File: src/rtl/alu_mul_seq_pkg.sv
// Shared parameters for the EX-stage multiply sequencer: ALU function codes,
// sequencer state encoding and op_sel encoding (also used by the hazard unit).
package alu_mul_seq_pkg;

  localparam logic [3:0] AluFuncAdd  = 4'b0000;
  localparam logic [3:0] AluFuncSltu = 4'b0011;

  localparam logic OpSelMul   = 1'b0;
  localparam logic OpSelMulhu = 1'b1;

  typedef enum logic [1:0] {
    StIdle  = 2'd0,
    StAdd   = 2'd1,
    StCarry = 2'd2,
    StDone  = 2'd3
  } mul_state_e;

endpackage

File: src/rtl/alu_mul_seq.sv
// Iterative RV32M MUL/MULHU sequencer that borrows the EX-stage ALU: one ADD cycle
// and one SLTU carry-recovery cycle per multiplier bit.
module alu_mul_seq
  import alu_mul_seq_pkg::*;
#(
  parameter int unsigned XLEN = 32
) (
  input  logic            i_clk,
  input  logic            i_rst,
  input  logic            i_start,
  input  logic            i_op_sel,
  input  logic [XLEN-1:0] i_rs1,
  input  logic [XLEN-1:0] i_rs2,
  input  logic            i_flush,
  output logic            o_busy,
  output logic            o_done,
  output logic [XLEN-1:0] o_result,
  output logic            o_alu_req,
  output logic [XLEN-1:0] o_alu_op1,
  output logic [XLEN-1:0] o_alu_op2,
  output logic [3:0]      o_alu_func,
  input  logic [XLEN-1:0] i_alu_res
);

  mul_state_e      r_state, w_state_d;
  logic [XLEN-1:0] r_hi, w_hi_d;
  logic [XLEN-1:0] r_lo, w_lo_d;
  logic [XLEN-1:0] r_mcand, w_mcand_d;
  logic [XLEN-1:0] r_tmp, w_tmp_d;
  logic [XLEN-1:0] r_result, w_result_d;
  logic [4:0]      r_cnt, w_cnt_d;
  logic            r_opm, w_opm_d;
  logic            w_carry;

  always_ff @(posedge i_clk or posedge i_rst) begin
    if (i_rst) begin
      r_state  <= StIdle;
      r_hi     <= '0;
      r_lo     <= '0;
      r_mcand  <= '0;
      r_tmp    <= '0;
      r_result <= '0;
      r_cnt    <= '0;
      r_opm    <= 1'b0;
    end else begin
      r_state  <= w_state_d;
      r_hi     <= w_hi_d;
      r_lo     <= w_lo_d;
      r_mcand  <= w_mcand_d;
      r_tmp    <= w_tmp_d;
      r_result <= w_result_d;
      r_cnt    <= w_cnt_d;
      r_opm    <= w_opm_d;
    end
  end

  always_comb begin
    w_state_d  = r_state;
    w_hi_d     = r_hi;
    w_lo_d     = r_lo;
    w_mcand_d  = r_mcand;
    w_tmp_d    = r_tmp;
    w_result_d = r_result;
    w_cnt_d    = r_cnt;
    w_opm_d    = r_opm;
    w_carry    = 1'b0;
    o_alu_op1  = '0;
    o_alu_op2  = '0;
    o_alu_func = 4'b0000;

    unique case (r_state)
      StIdle: begin
        if (i_start) begin
          w_opm_d = i_op_sel;
          w_hi_d  = '0;
          w_cnt_d = '0;
          if ((i_rs1 == '0) || (i_rs2 == '0)) begin
            // Zero operand: product is zero, skip the iteration entirely.
            w_lo_d     = '0;
            w_result_d = '0;
            w_state_d  = StDone;
          end else begin
            w_mcand_d = i_rs1;
            w_lo_d    = i_rs2;
            w_state_d = StAdd;
          end
        end
      end
      StAdd: begin
        o_alu_op1  = r_hi;
        o_alu_op2  = r_mcand;
        o_alu_func = AluFuncAdd;
        w_tmp_d    = r_lo[0] ? i_alu_res : r_hi;
        w_state_d  = StCarry;
      end
      StCarry: begin
        // A wrapped sum is smaller than the addend, so SLTU(sum, mcand) is the carry.
        o_alu_op1  = r_tmp;
        o_alu_op2  = r_mcand;
        o_alu_func = AluFuncSltu;
        w_carry    = r_lo[0] & i_alu_res[0];
        w_hi_d     = {w_carry, r_tmp[XLEN-1:1]};
        w_lo_d     = {r_tmp[0], r_lo[XLEN-1:1]};
        if (r_cnt == 5'd31) begin
          w_result_d = r_opm ? w_hi_d : w_lo_d;
          w_state_d  = StDone;
        end else begin
          w_cnt_d   = r_cnt + 5'd1;
          w_state_d = StAdd;
        end
      end
      StDone: begin
        w_state_d = StIdle;
      end
      default: begin
        w_state_d = StIdle;
      end
    endcase

    if (i_flush) begin
      w_state_d  = StIdle;
      w_result_d = r_result;
    end
  end

  assign o_busy    = (r_state != StIdle);
  assign o_done    = (r_state == StDone) && !i_flush;
  assign o_alu_req = (r_state == StAdd) || (r_state == StCarry);
  assign o_result  = r_result;

endmodule

File: config.mk
export PLATFORM = ihp-sg13g2
export DESIGN_NAME = alu_mul_seq
export DESIGN_NICKNAME = d
export VERILOG_FILES = /design/src/rtl/alu_mul_seq_pkg.sv /design/src/rtl/alu_mul_seq.sv
export SDC_FILE = /design/constraint.sdc
export NUM_CORES = 1
export LEC_CHECK = 0
export BUFFER_PORTS_ARGS = -buffer_cell sg13g2_buf_2
export CAP_MARGIN = 5
export CORE_MARGIN = 20
export CORE_UTILIZATION = 56
export CTS_BUF_LIST = sg13g2_buf_8
export CTS_CLUSTER_SIZE = 7
export DETAILED_ROUTE_END_ITERATION = 7
export PLACE_DENSITY = 0.82
export SKIP_LAST_GASP = 1
export SLEW_MARGIN = 20
export SYNTH_ARGS = -nofsm -noshare
export SYNTH_HDL_FRONTEND = slang
export SYNTH_SLANG_ARGS = --single-unit
File: constraint.sdc
create_clock -name i_clk -period 4.61 [get_ports i_clk]
set_input_delay 0.6915 -clock i_clk [delete_from_list [all_inputs] [get_ports i_clk]]
set_output_delay 0.6915 -clock i_clk [all_outputs]
set_load 0.05 [all_outputs]
==> results of run 1 <==
-- flip-flops by register name, summed over array words and instances (netlist names) --
name,cells
r_opm,1
r_lo,32
o_result,32
r_tmp,32
r_hi,32
r_mcand,32
r_state,2
r_cnt,5
-- worst max-delay path by stage --
stage,from,to,slack [ns],cells after the start
after global placement,i_rs2[25],r_mcand[8],2.36,8
after floorplan,i_rst,o_result[0],0.85,1
after global routing,r_state[0],o_alu_op1[9],1.82,10
after CTS,r_state[0],o_alu_op1[9],1.99,10
after detailed placement,r_state[0],o_alu_op1[9],2.33,10
final,r_state[0],o_alu_op1[9],1.99,10
-- cell usage in the layout (no fill, tap or decap), drive strengths merged --
cell type	n
buf	358
nor3	3
or3	1
and4	4
nand2b	30
nor4	16
nand4	2
inv	112
a221oi	1
a21oi	96
nand3	3
nor2	40
o21ai	70
xor2	2
nor2b	33
and2	34
dfrbpq	168
and3	3
tielo	2
nand2	70
mux2	63
a22oi	65
or2	1
-- power breakdown --
| group | internal (W) | switching (W) | total, W |
|---|---|---|---|
| combinational | 0.000296 | 0.000468 | 0.000764 |
| clock | 0.000782 | 0.000427 | 0.00121 |
| sequential | 0.00231 | 0.000138 | 0.00245 |
| total | 0.00339 | 0.00103 | 0.00442 |
-- metal layers --
layer,vias to the layer above,share of wire (%),track usage (%)
Metal5,-,0.052,0
Metal2,3327,51,25.4
Metal4,6,3.1,0.0637
Metal3,181,46,17.0
Metal1,3672,-,-
-- through the flow --
stage | instance area [µm²] | hold WS (ns)
after floorplan | 15000 | 0.271
after detailed placement | 17000 | 0.290
after global placement | 17000 | 0.286
after global routing | 18200 | 0.309
final | 18200 | 0.297
after CTS | 18200 | 0.298
-- cell families (layout without fill, tap and decap cells) --
kind of cell,count (synthesis),count (layout),share of synthesized area [%]
XOR/XNOR,2,2,0.194
multiplexers,63,63,7.64
buffers and inverters,170,470,8.00
AND/OR/NAND/NOR,240,240,14.2
flip-flops,168,168,55.0
AO/OA/AOI/OAI,232,232,14.9
other,1,2,0.0485
-- final cells by class --
| cell class | instances | area share, % |
|---|---|---|
| clock inverter | 8 | 0.240 |
| sequential | 168 | 45.3 |
| clock buffer | 49 | 6.36 |
| tie | 2 | 0.0799 |
| timing repair buffer | 309 | 14.4 |
| multi-input combinational | 537 | 30.5 |
| inverter | 104 | 3.17 |
-- worst min-delay path, delay by kind of cell, from the launching register on --
kind	cells	cell delay (ns)
buffers and inverters	1	0.03
DFF	1	0.17
AOI/OAI and AO/OA	1	0.05
==> out/summary.txt, run 1 <==
Status - finished, violations left
Failing checks - max-fanout violations
Multi-input logic area - 0.00553 mm²
Max Cap Viol - 0
Worst Hold End - o_result[12]
Tapcells - 0
Fillers - 1216
Pwr Density - 244 mW/mm²
Nets - 1272
Routed Metal4 length - 1.03 mm
CTS tree - built
Pre-CTS setup slack - 2.33 ns
Hold Startpoint - o_result[12]
Number of global-route vias before repair - 7439
Setup slack after layout - 1.99 ns
Finished Layout Cells - 1177
Fin. Hold Viols - 0
RSZ-0062 raised after global routing - no
Hold buffer count at cts - 0
Final worst path period share - 56.9%
Largest net degree at the start of global routing - 17
H-tree depth - 5
ANT cells - 0
DR iter-0 viols - 364
Synth Cell Area - 0.0150 mm²
Die Area - 0.0414 mm²
Crit path largest cell delay - 0.25 ns
Most common flop cell mapped by yosys - dfrbpq_1
Die Ht - 203 µm
CP max-delay cell - nor2_1
CTS max path bufs - 3
Antenna-violating nets left - 0
CTS Buf Count - 49
Initial antenna violation count - 0
IO Count - 204
Routed wl Metal3 - 15.0 mm
Max-fanout violation count - 1
Wire length per cell - 27.8 µm
Critical path arrival - 1.93 ns
Dominant cells by area after synthesis - dfrbpq_1, mux2_1, a21oi_1
DR vias/cell - 6.11
GRT Total Usage - 10.4%
Post-Route Skew - 0.00751 ns
Postcts setup bufs - 0
Crit path cell chain - inv_2 -> nor2_1 -> buf_1 -> buf_1 -> buf_1 -> buf_1 -> buf_1 -> a22oi_1 -> inv_1 -> buf_2
Tot Pwr - 0.00442 W
Synth area leader - dfrbpq_1
Synthesis-to-layout area growth - 21.3%
Synth warn - 1
CP Capture Type - output port
Yosys reg bits - 168
Total wire length - 32.7 mm
Cell with the most instances after synthesis - dfrbpq_1
Vias - 7186
Slew @ Worst Pin - 0.433 ns
Register area share after synthesis - 55.0%
IO Port Bufs - 201
Register area - 0.00823 mm²
R2R Path End - r_tmp[9]
Die Wd - 203 µm
Leakage - 609 nW
Max Clk Rate - 381 MHz
Total global routing overflow - 0
Crit path buffers/inverters - 8
Clock Pin Slew Worst Setup and Hold Paths - 0.03 ns
Hold Crit Depth - 2
DRC - 0
Global-route wire length before repair - 50.1 mm
R2R Path Start - r_state[0]
Worst r2r path cells - 9
Clock Sinks - 168
Fin util - 70.1%
Initial Util - 57.8%
Most frequent CP cell - buf_1
Share of cells above drive strength 1 - 22.4%
Core Area - 0.0259 mm²
Reg2reg setup slack - 3.00 ns
Detailed Routing Iterations Pass 1 - 5
Syn Inst Count - 876
Mean Syn Cell Area - 17.1 µm²
Post-route minimum period - 2.62 ns
Setup TNS - 0 ns
Slew Viols, Final - 0
Crit Path Category - reg2out
Hold WC Path Type - reg2reg
Clock root cell - buf_8
Gpl congestion - 0.591
Placed Cells - 1120
Max_slew headroom - 82.7%
Metal2 wire length - 16.7 mm
Synth top area share - 55.0%
Maximum vdd ir drop - 0.00681 V
Most frequent cells after synthesis - dfrbpq_1, inv_1, a21oi_1
CP top delay family - buffers and inverters
Post-CTS Resized - 0
Required @ worst endpoint - 3.92 ns
Row cnt - 42
Final HPWL DP - 25.7 mm
Final setup fails - 0
Setup crit start kind - flip-flop
Synth cell types - 33
Worst-path maximum fanout - 8
Clk Latency, worst-skew pair - 0.31 ns
(Power assumes the default switching activity.)
==> inputs of run 2 (changes only) <==
==> constraint.sdc (replaced) <==
create_clock -name i_clk -period 2.7 [get_ports i_clk]
set_input_delay 0.405 -clock i_clk [delete_from_list [all_inputs] [get_ports i_clk]]
set_output_delay 0.405 -clock i_clk [all_outputs]
set_load 0.05 [all_outputs]
==> run 2 against run 1 <==
Effect of this change:
- the run still ends with max-fanout violations unresolved
- cell count up 0.34%
- wire length down 1.4%
- core utilization up 0.15 points
- flip-flop and latch count unchanged
- sequential share of layout area down 0.099 points
- count of clock-buffer cells in the layout unchanged
- critical path depth down 1
- critical path type unchanged
- largest cell class unchanged
==> out/summary.txt, run 2 (synthesis results as in run 1) <==
Status - finished, violations left
Failing checks - max-fanout violations
Max Cap Viol - 0
Wire length per cell - 27.3 µm
Clk Latency, worst-skew pair - 0.30 ns
Total global routing overflow - 0
Crit path largest cell delay - 0.24 ns
Fin. Hold Viols - 0
Dpl cell area - 0.0170 mm²
CTS Buf Count - 49
Most frequent cells in the layout - buf_2, dfrbpq_1, buf_1
Row cnt - 42
Metal2 wire length - 16.4 mm
Top Metal Used - Metal4
Final setup fails - 0
Setup crit start kind - flip-flop
Pre-CTS setup slack - 0.775 ns
Initial antenna violation count - 0
Hold buffer count at cts - 0
IO Port Bufs - 201
Nets - 1276
Pwr Density - 415 mW/mm²
Hold WC Path Type - in2reg
Number of global-route vias before repair - 7414
Most frequent CP cell - buf_1
Total wire length - 32.3 mm
Required @ worst endpoint - 2.30 ns
Routed Metal4 length - 843 µm
DR iter-0 viols - 307
Post-Route Skew - 0.00885 ns
Post-CTS Resized - 0
Clock Pin Slew Worst Setup and Hold Paths - 0.03 ns
IO Count - 204
Antenna-violating nets left - 0
Clock root cell - buf_8
DR vias/cell - 5.97
Core Area - 0.0259 mm²
Tot Pwr - 0.00755 W
Die Wd - 203 µm
Critical path arrival - 1.85 ns
Die Area - 0.0414 mm²
Detailed Routing Iterations Pass 1 - 4
Slew @ Worst Pin - 0.357 ns
GRT Total Usage - 10.3%
Gpl congestion - 0.601
Postcts setup bufs - 0
H-tree depth - 5
Final worst path period share - 83.7%
CP max-delay cell - nor2_1
Synthesis-to-layout area growth - 21.6%
Vias - 7051
Slew Viols, Final - 0
DRC - 0
Max Clk Rate - 443 MHz
Fillers - 1184
Routed wl Metal3 - 15.1 mm
Initial Util - 57.8%
Global-route wire length before repair - 50.0 mm
Largest net degree at the start of global routing - 17
Setup slack after layout - 0.440 ns
Commonest non-fill, non-tap cell in the layout - buf_2
Tapcells - 0
Clock Sinks - 168
Max_slew headroom - 85.7%
ANT cells - 0
Final HPWL DP - 25.7 mm
Worst-path maximum fanout - 8
Post-route cell area - 0.0182 mm²
Crit Path Category - reg2out
Leakage - 611 nW
Max-fanout violation count - 1
CTS tree - built
Maximum vdd ir drop - 0.00585 V
Crit path cell chain - inv_2 -> nor2_1 -> buf_1 -> buf_1 -> buf_1 -> buf_1 -> a22oi_1 -> inv_1 -> buf_2
Post-route minimum period - 2.26 ns
Setup TNS - 0 ns
RSZ-0062 raised after global routing - no
Share of cells above drive strength 1 - 22.6%
CP Capture Type - output port
CTS max path bufs - 3
Die Ht - 203 µm
==> run 2: changes by cell type in the layout (fill, tap and decap cells not counted) <==
cell   before  now
buf_2     201  202
inv_2       2    3
inv_1     109  108
buf_1     108  110
buf_4       0    1
==> run 2: final timing paths <==
path	start	to	slack [ns]	depth (start not counted)
max in group asynchronous	i_rst	o_result[10]	1.52	6
setup / recovery	r_state[0]	o_alu_op1[9]	0.44	9
min in group asynchronous	i_rst	o_result[27]	0.39	2
hold / removal	i_flush	r_state[1]	0.25	2
hold reg to reg	o_result[30]	o_result[30]	0.30	2
setup reg to reg	r_state[1]	r_lo[21]	1.12	7
==> run 2: metrics by stage <==
stage | hold slack, ns | std cells | util (%)
final | 0.246 | 1181 | 70.2
after global routing | 0.203 | 1181 | 70.2
after CTS | 0.218 | 1181 | 70.2
after detailed placement | 0.290 | 1124 | 65.6
after global placement | 0.290 | 1124 | 65.6
after floorplan | 0.271 | 877 | -
==> run 2: layout make-up <==
cell class	count	area (µm²)	area share (%)
clock inverters	8	43.5	0.239
flip-flops and latches	168	8230	45.2
tie cells	2	14.5	0.0798
clock buffers	49	1160	6.35
inverters	104	577	3.17
multi-input cells	537	5530	30.4
repair buffers	313	2650	14.5
==> run 2: where the power goes <==
group | switching [W] | total [W] | internal (W)
clock | 0.000731 | 0.00207 | 0.00134
combinational | 0.000801 | 0.00131 | 0.000507
sequential | 0.000230 | 0.00418 | 0.00395
total | 0.00176 | 0.00755 | 0.00579
==> run 2: routing by layer <==
| metal | GRT usage [%] | up-vias |
|---|---|---|
| Metal5 | 0 | - |
| Metal4 | 0.149 | 0 |
| Metal3 | 17.4 | 156 |
| Metal2 | 24.6 | 3222 |
| Metal1 | - | 3673 |
==> run 2: worst max-delay path, delay by kind of cell, from the launching register on <==
family / cells / cell delay (ns)
flops: 1 / 0.21
simple gates: 1 / 0.24
buf+inv: 7 / 1.01
compound gates: 1 / 0.10
==> inputs of run 3 (changes only) <==
--- a/config.mk
+++ b/config.mk
@@ -8,11 +8,11 @@
 export BUFFER_PORTS_ARGS = -buffer_cell sg13g2_buf_2
 export CAP_MARGIN = 5
 export CORE_MARGIN = 20
-export CORE_UTILIZATION = 56
+export CORE_UTILIZATION = 50
 export CTS_BUF_LIST = sg13g2_buf_8
 export CTS_CLUSTER_SIZE = 7
 export DETAILED_ROUTE_END_ITERATION = 7
-export PLACE_DENSITY = 0.82
+export PLACE_DENSITY = 0.77
 export SKIP_LAST_GASP = 1
 export SLEW_MARGIN = 20
 export SYNTH_ARGS = -nofsm -noshare
==> constraint.sdc (replaced) <==
create_clock -name i_clk -period 2 [get_ports i_clk]
set_input_delay 0.3 -clock i_clk [delete_from_list [all_inputs] [get_ports i_clk]]
set_output_delay 0.3 -clock i_clk [all_outputs]
set_load 0.05 [all_outputs]
==> run 3 against run 2 <==
Effect of this change:
- the run still ends with max-fanout violations unresolved
- global-route usage decreased by 0.49 points
- combinational power increased by 34%
- register-to-register slack worse by 0.64 ns
- setup slack worse by 0.32 ns
- worst hold slack lost 0.099 ns
- sequential power rose by 35%
- count of clock-buffer cells in the layout unchanged
- die area grew 9.6%
- clock power rose by 36%
- total power grew 35%
- cell count increased by 0.51%
==> out/summary.txt, run 3 (synthesis results as in run 1) <==
Fillers - 1486
Maximum vdd ir drop - 0.00729 V
Status - finished, violations left
Post-route minimum period - 1.88 ns
Commonest non-fill, non-tap cell in the layout - buf_2
Hold WC Path Type - in2reg
Slew @ Worst Pin - 0.368 ns
Tapcells - 0
Required @ worst endpoint - 1.70 ns
Largest net degree at the start of global routing - 17
Nets - 1282
DR vias/cell - 6.01
Antenna-violating nets left - 0
Post-Route Skew - 0.0118 ns
Crit path largest cell delay - 0.27 ns
Placed Cells - 1130
IO Count - 204
H-tree depth - 5
Setup crit start kind - flip-flop
Fin. Hold Viols - 0
Max Clk Rate - 533 MHz
Final HPWL DP - 26.3 mm
Max Cap Viol - 0
ANT cells - 0
Die Wd - 213 µm
Wire length per cell - 28.3 µm
Leakage - 818 nW
Clk Latency, worst-skew pair - 0.31 ns
Gpl congestion - 0.577
CTS max path bufs - 3
Finished Layout Cells - 1187
CP Capture Type - output port
IO Port Bufs - 201
Die Ht - 213 µm
Max-fanout violation count - 1
DRC - 0
Global-route wire length before repair - 50.8 mm
Hold buffer count at cts - 0
Final hold slack - 0.147 ns
RSZ-0062 raised after global routing - yes
Crit Path Category - reg2out
CP top delay family - buffers and inverters
Row cnt - 45
Failing checks - max-fanout violations
Total global routing overflow - 0
Final worst path period share - 93.8%
GRT Total Usage - 9.85%
Crit path buffers/inverters - 6
Worst-path maximum fanout - 8
Clock Sinks - 168
Die Area - 0.0454 mm²
Crit path cell chain - nand2_2 -> inv_2 -> buf_2 -> buf_2 -> buf_2 -> a22oi_1 -> inv_1 -> buf_2
Critical path arrival - 1.58 ns
Synthesis-to-layout area growth - 22.2%
Number of global-route vias before repair - 7372
Clock root cell - buf_8
CP max-delay cell - dfrbpq_1
Share of cells above drive strength 1 - 23.8%
Total wire length - 33.6 mm
Core Area - 0.0294 mm²
Most frequent CP cell - buf_2
DR iter-0 viols - 406
Initial antenna violation count - 0
Final setup fails - 0
Slew Viols, Final - 0
Initial Util - 50.9%
Max_slew headroom - 85.3%
Setup TNS - 0 ns
Pwr Density - 559 mW/mm²
Clock Pin Slew Worst Setup and Hold Paths - 0.03 ns
Detailed Routing Iterations Pass 1 - 4
Postcts setup bufs - 0
Most frequent cells in the layout - buf_2, dfrbpq_1, inv_1
Vias - 7128
CTS Buf Count - 49
CTS tree - built
## run 3: cell types whose count changed in the layout (fill, tap and decap cells not counted)
cell	previous run	this run
buf_4	1	0
buf_2	202	215
buf_8	49	51
nor2_2	0	1
nor2_1	40	39
buf_1	110	102
## run 3: area by class of cell
type / count / area [µm²] / area share [%]
Inverter: 104 / 577 / 3.15
Sequential cell: 168 / 8230 / 45.0
Clock buffer: 49 / 1160 / 6.32
Clock inverter: 8 / 43.5 / 0.238
Multi-Input combinational cell: 537 / 5540 / 30.3
Timing Repair Buffer: 319 / 2740 / 15.0
Tie cell: 2 / 14.5 / 0.0793
## run 3: stage by stage
step	setup slack (ns)	total power, W	instance area [µm²]	utilization [%]
after global placement	0.275	0.00741	17100	58.1
after detailed placement	0.232	0.00744	17100	58.1
final	0.125	0.0102	18300	62.2
after global routing	-0.0137	0.0106	18300	62.2
after floorplan	0.0377	0.00685	15000	-
after CTS	0.00557	0.0103	18300	62.2
## run 3: worst paths after layout
path / slack (ns) / startpoint / cells after the start / endpoint
setup / recovery: 0.12 / r_state[1] / 8 / o_alu_op1[29]
hold / removal: 0.15 / i_flush / 2 / r_state[1]
setup reg to reg: 0.48 / r_state[1] / 9 / r_lo[22]
hold reg to reg: 0.29 / o_result[28] / 2 / o_result[28]
max in group asynchronous: 1.11 / i_rst / 5 / r_mcand[31]
min in group asynchronous: 0.29 / i_rst / 2 / r_hi[18]
## run 3: repair_timing
action                                  CTS  global route
endpoints found under the setup margin    0            34
gates resized for setup                   0             1
hold endpoints to repair                  0             0
## run 3: power breakdown
group | switching, W | internal (W)
Clock | 0.00101 | 0.00180
Combinational | 0.00106 | 0.000692
Sequential | 0.000328 | 0.00533
## run 3: metal layers
layer	wire, µm	global-route usage (%)	up-vias	part of all wire (%)
Metal3	15200	15.8	196	45
Metal1	-	-	3687	-
Metal5	0	0	-	0
Metal2	17200	24.3	3245	51
Metal4	1270	0.197	0	3.8
## run 3: worst register-to-register path: stages, from the launching register on
cell and delay [ns]:
dfrbpq_1 0.27, nand2_2 0.14, inv_2 0.10, buf_2 0.16
buf_2 0.16, buf_2 0.16, buf_1 0.20, nand2b_1 0.10
o21ai_1 0.07, a21oi_1 0.05
